===== src/rtl/fetch_stage_bp_if.sv =====
// Fetch-stage bus: instruction-memory port, hazard controls, execute-side
// redirect/training inputs and the IF/ID pipeline outputs.
//   master : the fetch stage (drives imem_addr and the *_d outputs)
//   slave  : the surrounding core (drives imem_rdata, hazards, redirect, update)
interface fetch_stage_bp_if #(
  parameter int unsigned XLEN = 32
);
  logic [XLEN-1:0] imem_addr;
  logic [XLEN-1:0] imem_rdata;
  logic            stall_f;
  logic            stall_d;
  logic            flush_d;
  logic            redirect_en;
  logic [XLEN-1:0] redirect_pc;
  logic            upd_en;
  logic [XLEN-1:0] upd_pc;
  logic            upd_taken;
  logic [XLEN-1:0] upd_target;
  logic [XLEN-1:0] instr_d;
  logic [XLEN-1:0] pc_d;
  logic [XLEN-1:0] pcplus4_d;
  logic            pred_taken_d;
  logic [XLEN-1:0] pred_target_d;
  logic            valid_d;

  modport master (
    output imem_addr, instr_d, pc_d, pcplus4_d, pred_taken_d, pred_target_d, valid_d,
    input  imem_rdata, stall_f, stall_d, flush_d, redirect_en, redirect_pc,
           upd_en, upd_pc, upd_taken, upd_target
  );

  modport slave (
    input  imem_addr, instr_d, pc_d, pcplus4_d, pred_taken_d, pred_target_d, valid_d,
    output imem_rdata, stall_f, stall_d, flush_d, redirect_en, redirect_pc,
           upd_en, upd_pc, upd_taken, upd_target
  );
endinterface


===== src/rtl/fetch_stage_bp.sv =====
// Instruction-fetch stage with a direct-mapped BTB and 2-bit saturating
// counters. Holds pc_f, drives imem_addr, registers IF/ID outputs.
// Ports:
//   clk, rst : clock, asynchronous active-high reset
//   bus      : fetch_stage_bp_if.master (imem port, hazards, redirect,
//              BTB training, IF/ID outputs)
module fetch_stage_bp #(
  parameter int unsigned     XLEN        = 32,
  parameter int unsigned     BTB_ENTRIES = 16,
  parameter logic [XLEN-1:0] RESET_PC    = '0
) (
  input  logic           clk,
  input  logic           rst,
  fetch_stage_bp_if.master bus
);
  localparam int unsigned IDX_W = $clog2(BTB_ENTRIES);
  localparam int unsigned TAG_W = XLEN - IDX_W - 2;
  localparam logic [XLEN-1:0] FOUR = XLEN'(4);

  logic [XLEN-1:0] pcF;
  logic [XLEN-1:0] pcPlus4F;

  logic [XLEN-1:0] instrD, pcD, pcPlus4D, predTargetD;
  logic            predTakenD, validD;

  logic [BTB_ENTRIES-1:0] btbValid;
  logic [TAG_W-1:0]       btbTag    [BTB_ENTRIES];
  logic [XLEN-1:0]        btbTarget [BTB_ENTRIES];
  logic [1:0]             btbCtr    [BTB_ENTRIES];

  logic [IDX_W-1:0] fIdx, uIdx;
  logic [TAG_W-1:0] fTag, uTag;
  logic             fHit, uHit;
  logic             predTakenF;
  logic [XLEN-1:0]  predTargetF;
  logic             unused_updLsb;

  // Fetch-side lookup and training-side lookup (both on pre-update contents)
  assign fIdx = pcF[IDX_W+1:2];
  assign fTag = pcF[XLEN-1:IDX_W+2];
  assign uIdx = bus.upd_pc[IDX_W+1:2];
  assign uTag = bus.upd_pc[XLEN-1:IDX_W+2];
  assign unused_updLsb = ^bus.upd_pc[1:0];

  assign fHit        = btbValid[fIdx] && (btbTag[fIdx] == fTag);
  assign uHit        = btbValid[uIdx] && (btbTag[uIdx] == uTag);
  assign predTakenF  = fHit && btbCtr[fIdx][1];
  assign predTargetF = predTakenF ? btbTarget[fIdx] : '0;
  assign pcPlus4F    = pcF + FOUR;

  // PC register: redirect beats stall, then prediction, then sequential
  always_ff @(posedge clk or posedge rst) begin
    if (rst) begin
      pcF <= RESET_PC;
    end else if (bus.redirect_en) begin
      pcF <= bus.redirect_pc;
    end else if (!bus.stall_f) begin
      pcF <= predTakenF ? predTargetF : pcPlus4F;
    end
  end

  // IF/ID register: a mispredict redirect also squashes the slot
  always_ff @(posedge clk or posedge rst) begin
    if (rst) begin
      instrD      <= '0;
      pcD         <= '0;
      pcPlus4D    <= '0;
      predTakenD  <= 1'b0;
      predTargetD <= '0;
      validD      <= 1'b0;
    end else if (bus.flush_d || bus.redirect_en) begin
      instrD      <= '0;
      pcD         <= '0;
      pcPlus4D    <= '0;
      predTakenD  <= 1'b0;
      predTargetD <= '0;
      validD      <= 1'b0;
    end else if (!bus.stall_d) begin
      instrD      <= bus.imem_rdata;
      pcD         <= pcF;
      pcPlus4D    <= pcPlus4F;
      predTakenD  <= predTakenF;
      predTargetD <= predTargetF;
      validD      <= 1'b1;
    end
  end

  // BTB training; runs regardless of stall/flush
  always_ff @(posedge clk or posedge rst) begin
    if (rst) begin
      btbValid <= '0;
      for (int unsigned i = 0; i < BTB_ENTRIES; i++) begin
        btbTag[IDX_W'(i)]    <= '0;
        btbTarget[IDX_W'(i)] <= '0;
        btbCtr[IDX_W'(i)]    <= 2'b01;
      end
    end else if (bus.upd_en) begin
      if (bus.upd_taken) begin
        btbTarget[uIdx] <= bus.upd_target;
        if (uHit) begin
          if (btbCtr[uIdx] != 2'b11) btbCtr[uIdx] <= btbCtr[uIdx] + 2'd1;
        end else begin
          btbValid[uIdx] <= 1'b1;
          btbTag[uIdx]   <= uTag;
          btbCtr[uIdx]   <= 2'b10;
        end
      end else if (uHit && (btbCtr[uIdx] != 2'b00)) begin
        btbCtr[uIdx] <= btbCtr[uIdx] - 2'd1;
      end
    end
  end

  assign bus.imem_addr     = pcF;
  assign bus.instr_d       = instrD;
  assign bus.pc_d          = pcD;
  assign bus.pcplus4_d     = pcPlus4D;
  assign bus.pred_taken_d  = predTakenD;
  assign bus.pred_target_d = predTargetD;
  assign bus.valid_d       = validD;
endmodule


===== src/flat_wrapper.sv =====
// flat-port wrapper written by rule: the top's interface ports become plain ports
module fetch_stage_bp_flat 
#(
  parameter int unsigned     XLEN        = 32,
  parameter int unsigned     BTB_ENTRIES = 16,
  parameter logic [XLEN-1:0] RESET_PC    = '0
)
  (clk, rst, bus_imem_addr, bus_instr_d, bus_pc_d, bus_pcplus4_d, bus_pred_taken_d, bus_pred_target_d, bus_valid_d, bus_imem_rdata, bus_stall_f, bus_stall_d, bus_flush_d, bus_redirect_en, bus_redirect_pc, bus_upd_en, bus_upd_pc, bus_upd_taken, bus_upd_target);
  fetch_stage_bp_if #(.XLEN(XLEN)) bus_i ();
  input  logic clk;
  input  logic rst;
  output wire logic [$bits(bus_i.imem_addr)-1:0] bus_imem_addr;
  output wire logic [$bits(bus_i.instr_d)-1:0] bus_instr_d;
  output wire logic [$bits(bus_i.pc_d)-1:0] bus_pc_d;
  output wire logic [$bits(bus_i.pcplus4_d)-1:0] bus_pcplus4_d;
  output wire logic [$bits(bus_i.pred_taken_d)-1:0] bus_pred_taken_d;
  output wire logic [$bits(bus_i.pred_target_d)-1:0] bus_pred_target_d;
  output wire logic [$bits(bus_i.valid_d)-1:0] bus_valid_d;
  input wire logic [$bits(bus_i.imem_rdata)-1:0] bus_imem_rdata;
  input wire logic [$bits(bus_i.stall_f)-1:0] bus_stall_f;
  input wire logic [$bits(bus_i.stall_d)-1:0] bus_stall_d;
  input wire logic [$bits(bus_i.flush_d)-1:0] bus_flush_d;
  input wire logic [$bits(bus_i.redirect_en)-1:0] bus_redirect_en;
  input wire logic [$bits(bus_i.redirect_pc)-1:0] bus_redirect_pc;
  input wire logic [$bits(bus_i.upd_en)-1:0] bus_upd_en;
  input wire logic [$bits(bus_i.upd_pc)-1:0] bus_upd_pc;
  input wire logic [$bits(bus_i.upd_taken)-1:0] bus_upd_taken;
  input wire logic [$bits(bus_i.upd_target)-1:0] bus_upd_target;
  assign bus_imem_addr = bus_i.imem_addr;
  assign bus_instr_d = bus_i.instr_d;
  assign bus_pc_d = bus_i.pc_d;
  assign bus_pcplus4_d = bus_i.pcplus4_d;
  assign bus_pred_taken_d = bus_i.pred_taken_d;
  assign bus_pred_target_d = bus_i.pred_target_d;
  assign bus_valid_d = bus_i.valid_d;
  assign bus_i.imem_rdata = bus_imem_rdata;
  assign bus_i.stall_f = bus_stall_f;
  assign bus_i.stall_d = bus_stall_d;
  assign bus_i.flush_d = bus_flush_d;
  assign bus_i.redirect_en = bus_redirect_en;
  assign bus_i.redirect_pc = bus_redirect_pc;
  assign bus_i.upd_en = bus_upd_en;
  assign bus_i.upd_pc = bus_upd_pc;
  assign bus_i.upd_taken = bus_upd_taken;
  assign bus_i.upd_target = bus_upd_target;
  fetch_stage_bp #(.XLEN(XLEN), .BTB_ENTRIES(BTB_ENTRIES), .RESET_PC(RESET_PC)) u_core (.clk(clk), .rst(rst), .bus(bus_i));
endmodule

===== config.mk =====
export PLATFORM = ihp-sg13g2
export DESIGN_NAME = fetch_stage_bp_flat
export DESIGN_NICKNAME = d
export VERILOG_FILES = /design/src/rtl/fetch_stage_bp_if.sv /design/src/rtl/fetch_stage_bp.sv /design/src/flat_wrapper.sv
export SDC_FILE = /design/constraint.sdc
export NUM_CORES = 2
export LEC_CHECK = 0
export ABC_AREA = 0
export BUFFER_PORTS_ARGS = -buffer_cell sg13g2_buf_1
export CAP_MARGIN = 20
export CORE_ASPECT_RATIO = 0.9
export CORE_MARGIN = 22
export CORE_UTILIZATION = 58
export CTS_CLUSTER_DIAMETER = 150
export CTS_CLUSTER_SIZE = 5
export DETAILED_ROUTE_END_ITERATION = 10
export PLACE_DENSITY_LB_ADDON = 0.05
export SYNTH_ARGS = -nofsm -noshare
export SYNTH_HDL_FRONTEND = slang
export SYNTH_SLANG_ARGS = --single-unit

===== constraint.sdc =====
create_clock -name clk -period 55.1 [get_ports clk]
set_input_delay 0 -clock clk [delete_from_list [all_inputs] [get_ports clk]]
set_output_delay 0 -clock clk [all_outputs]
set_load 0.03 [all_outputs]

==> impl_metrics.json <==
{
  "cts_buffers": 309,
  "startpoint_type": "flip-flop",
  "path_clk_slew_ps": 20,
  "worstRegToRegCells": 19,
  "p_per_area_mw_per_mm2": 23.7,
  "cp-end-kind": "flip-flop",
  "cts-root-buf": "buf_16",
  "p_seq_share_pct": 46.8,
  "avgViaCountPerCell": 7.67,
  "outcome": "finished with violations",
  "clockBufferDepth": 4,
  "yosysUniqueCellTypes": 37,
  "hold_path_depth": 3,
  "grt_max_degree": 17,
  "p_int_uw": 2380,
  "design_area_mm2": 0.124,
  "setup-tns-final_ps": 0,
  "arrival_ps": 5790,
  "p_comb_share_pct": 11.3,
  "grt_antenna_before_repair": 3,
  "place_hpwl_um": 180000,
  "htreeDepth": 6,
  "synth_area_leader_cell": "dfrbpq_1",
  "syn_area_mm2": 0.104,
  "die_area_mm2": 0.218,
  "critPathLaunch": "u_core.bus.imem_addr[2]",
  "drv_slew": 0,
  "worstMarginPinSlew_ps": 1260,
  "num_rows": 106,
  "drt-initial-drc-count": 2431,
  "drc_errors": 0,
  "violations": "fanout limit",
  "grt-ovfl-total": 0,
  "grt_pass1_wl_um": 353000,
  "syn_avg_cell_area_um2": 25.7,
  "die_width_um": 490,
  "ctsResizeCount": 0,
  "cp_max_fo": 8,
  "drive_above_1_share_pct": 7.02,
  "clock-sinks": 1136,
  "power_leakage_uw": 4.65,
  "synth_warnings": 1,
  "synth_ff_type": "dfrbpq_1",
  "taps": 0,
  "wl_per_cell_um": 48.5,
  "yosysSeqAreaShare_pct": 53.6,
  "synth_top_area_share_pct": 53.6,
  "r2r-start": "u_core.bus.imem_addr[2]",
  "initial_core_util_pct": 58.1,
  "yosysMostFrequentCell": "dfrbpq_1",
  "syn_inst": 4041,
  "wirelength_um": 244000,
  "fin_crit_sh_pct": 9.95,
  "dr.pass1.iters": 5,
  "final.min_clock_period_ps": 5480,
  "clock_latency_ps": 430,
  "slew_headroom_pct": 49.9,
  "min_from": "bus_redirect_en",
  "final_hold_viol_count": 0,
  "drv_cap": 0,
  "post_dp_cell_area_mm2": 0.106,
  "syn2layout_area_growth_pct": 18.9,
  "first_global_vias": 40800,
  "synth_common_cells": "1136 x dfrbpq_1, 1047 x mux2_1, 380 x mux4_1, 286 x buf_1, 162 x inv_1",
  "crit_type": "flip-flop to flip-flop",
  "core_mm2": 0.179,
  "port_buffers": 295,
  "peakVddDrop_v": 0.000352,
  "fin_nets": 5149,
  "diodes": 0,
  "ys_ff_latch": 1136,
  "die_y_um": 445,
  "net-switching-power_uw": 541,
  "cts_tree": "done",
  "num_vias": 38600,
  "track_usage_pct": 14.1,
  "cp.required_ps": 55410,
  "drtAntennaViolNets": 0,
  "synth_nets": 4177,
  "min_path_type": "input port to flip-flop",
  "sw_frac_of_total_pct": 18.5,
  "clockPowerShare_pct": 41.9,
  "rsz0062_at_grt": "false",
  "fanout_violations": 1,
  "finalClockSkew_ps": 18.6,
  "gp_congestion": 0.597,
  "setup_viol": 0,
  "synth_area_leaders": "dfrbpq_1 54%, mux2_1 18%, mux4_1 14%",
  "pin_count": 298,
  "max_freq_ghz": 0.182
}
[what timing repair did]
item                                    4_1_cts  5_1_grt
endpoints found under the setup margin        0        0
hold endpoints to repair                    677        0
setup buffers                                 0        0
hold buffers                                148        0
[registers in the layout, indices dropped and copies added, names as in the netlist]
name                      cells
u_core.btbTag               416
u_core.bus.pc_d              30
u_core.bus.pcplus4_d         32
u_core.btbTarget            512
u_core.btbValid              16
u_core.bus.instr_d           32
u_core.bus.pred_target_d     32
u_core.btbCtr                32
u_core.bus.valid_d            1
u_core.bus.pred_taken_d       1
u_core.bus.imem_addr         32
[layer usage]
metal | track usage, % | vias to the layer above | wire length (µm)
Metal3 | 24.2 | 1212 | 116000
Metal4 | 0.450 | 47 | 9040
Metal5 | 0.0445 | - | 636
Metal2 | 32.7 | 19200 | 118000
Metal1 | - | 18200 | -
[worst paths after layout]
path,end,slack [ps]
hold / removal,u_core.bus.imem_addr[6],120
hold reg to reg,u_core.btbValid[1],290
setup reg to reg,u_core.bus.imem_addr[26],49620
setup / recovery,u_core.bus.imem_addr[26],49620
min in group asynchronous,u_core.btbTag[46],310
max in group asynchronous,u_core.bus.instr_d[0],52480
[worst max-delay path: stages (launching register included)]
cell and delay, ps:
dfrbpq_1 390, buf_1 350, buf_1 420, buf_1 390
buf_1 340, buf_1 300, mux4_1 310, mux4_1 330
xnor2_1 110, nand4_1 110, nor3_1 180, nand3_1 110
nor4_1 630, buf_1 300, buf_1 220, buf_1 180
nand3b_1 140, nand3_1 70, mux2_1 100, dlygate4sd3_1 360
[layout make-up]
class                   count  area [µm²]
clock buffers             338       15300
inverters                 163         889
fillers                  6954       55200
clock inverters             1        5.44
repair buffers           1137        9590
multi-input cells        2266       42100
flip-flops and latches   1136       55700
[kinds of logic (layout without fill, tap and decap cells)]
family / count (synthesis) / count (layout) / synth area share (%)
simple gates: 451 / 451 / 3.96
xor+xnor: 80 / 80 / 1.12
flops: 1136 / 1136 / 53.6
mux: 1427 / 1427 / 32.2
buf+inv: 639 / 1639 / 5.91
compound gates: 308 / 308 / 3.17
[through the flow]
stage	hold WS, ps	setup WS, ps	utilization, %	instances	power (µW)
3_5_place_dp	172	49820	59.2	4554	1690
3_3_place_gp	172	49940	59.2	4554	1680
4_1_cts	18.1	49590	69.1	5041	2910
6_report	123	49620	69.1	5041	2920
5_1_grt	25.7	49290	69.1	5041	2980
2_1_floorplan	99.4	35880	-	4041	1680
[power groups by stage]
stage | clock network [µW] | logic (µW) | registers [µW]
after floorplan | 0 | 241 | 1440
after global placement | 0 | 312 | 1360
after detailed placement | 0 | 318 | 1370
after CTS | 1220 | 329 | 1360
after global routing | 1260 | 350 | 1380
final | 1230 | 330 | 1370
[layout by cell type, fill, tap and decap left out, types with 2 or more instances in the layout]
cell type | netlist | routed
nor4_1 | 6 | 6
nand2b_1 | 52 | 52
nor4_2 | 2 | 2
dfrbpq_1 | 1136 | 1136
nor3_1 | 31 | 31
nand3_1 | 51 | 51
nand2_1 | 108 | 108
nor2b_1 | 39 | 39
a21oi_2 | 10 | 10
mux2_1 | 1047 | 1047
xnor2_1 | 63 | 63
or3_1 | 8 | 8
dlygate4sd3_1 | 0 | 148
a21o_1 | 8 | 8
or4_1 | 4 | 4
a22oi_1 | 149 | 149
nor2_1 | 40 | 40
o21ai_1 | 70 | 70
a21oi_1 | 43 | 43
a221oi_1 | 28 | 28
mux4_1 | 380 | 380
buf_16 | 5 | 337
or2_1 | 17 | 17
nand3b_1 | 7 | 7
and4_1 | 9 | 9
inv_1 | 162 | 163
xor2_1 | 17 | 17
and3_1 | 10 | 10
nand4_1 | 45 | 45
and2_1 | 19 | 19
buf_1 | 286 | 989
No activity file was read; power rests on OpenSTA's default activity.
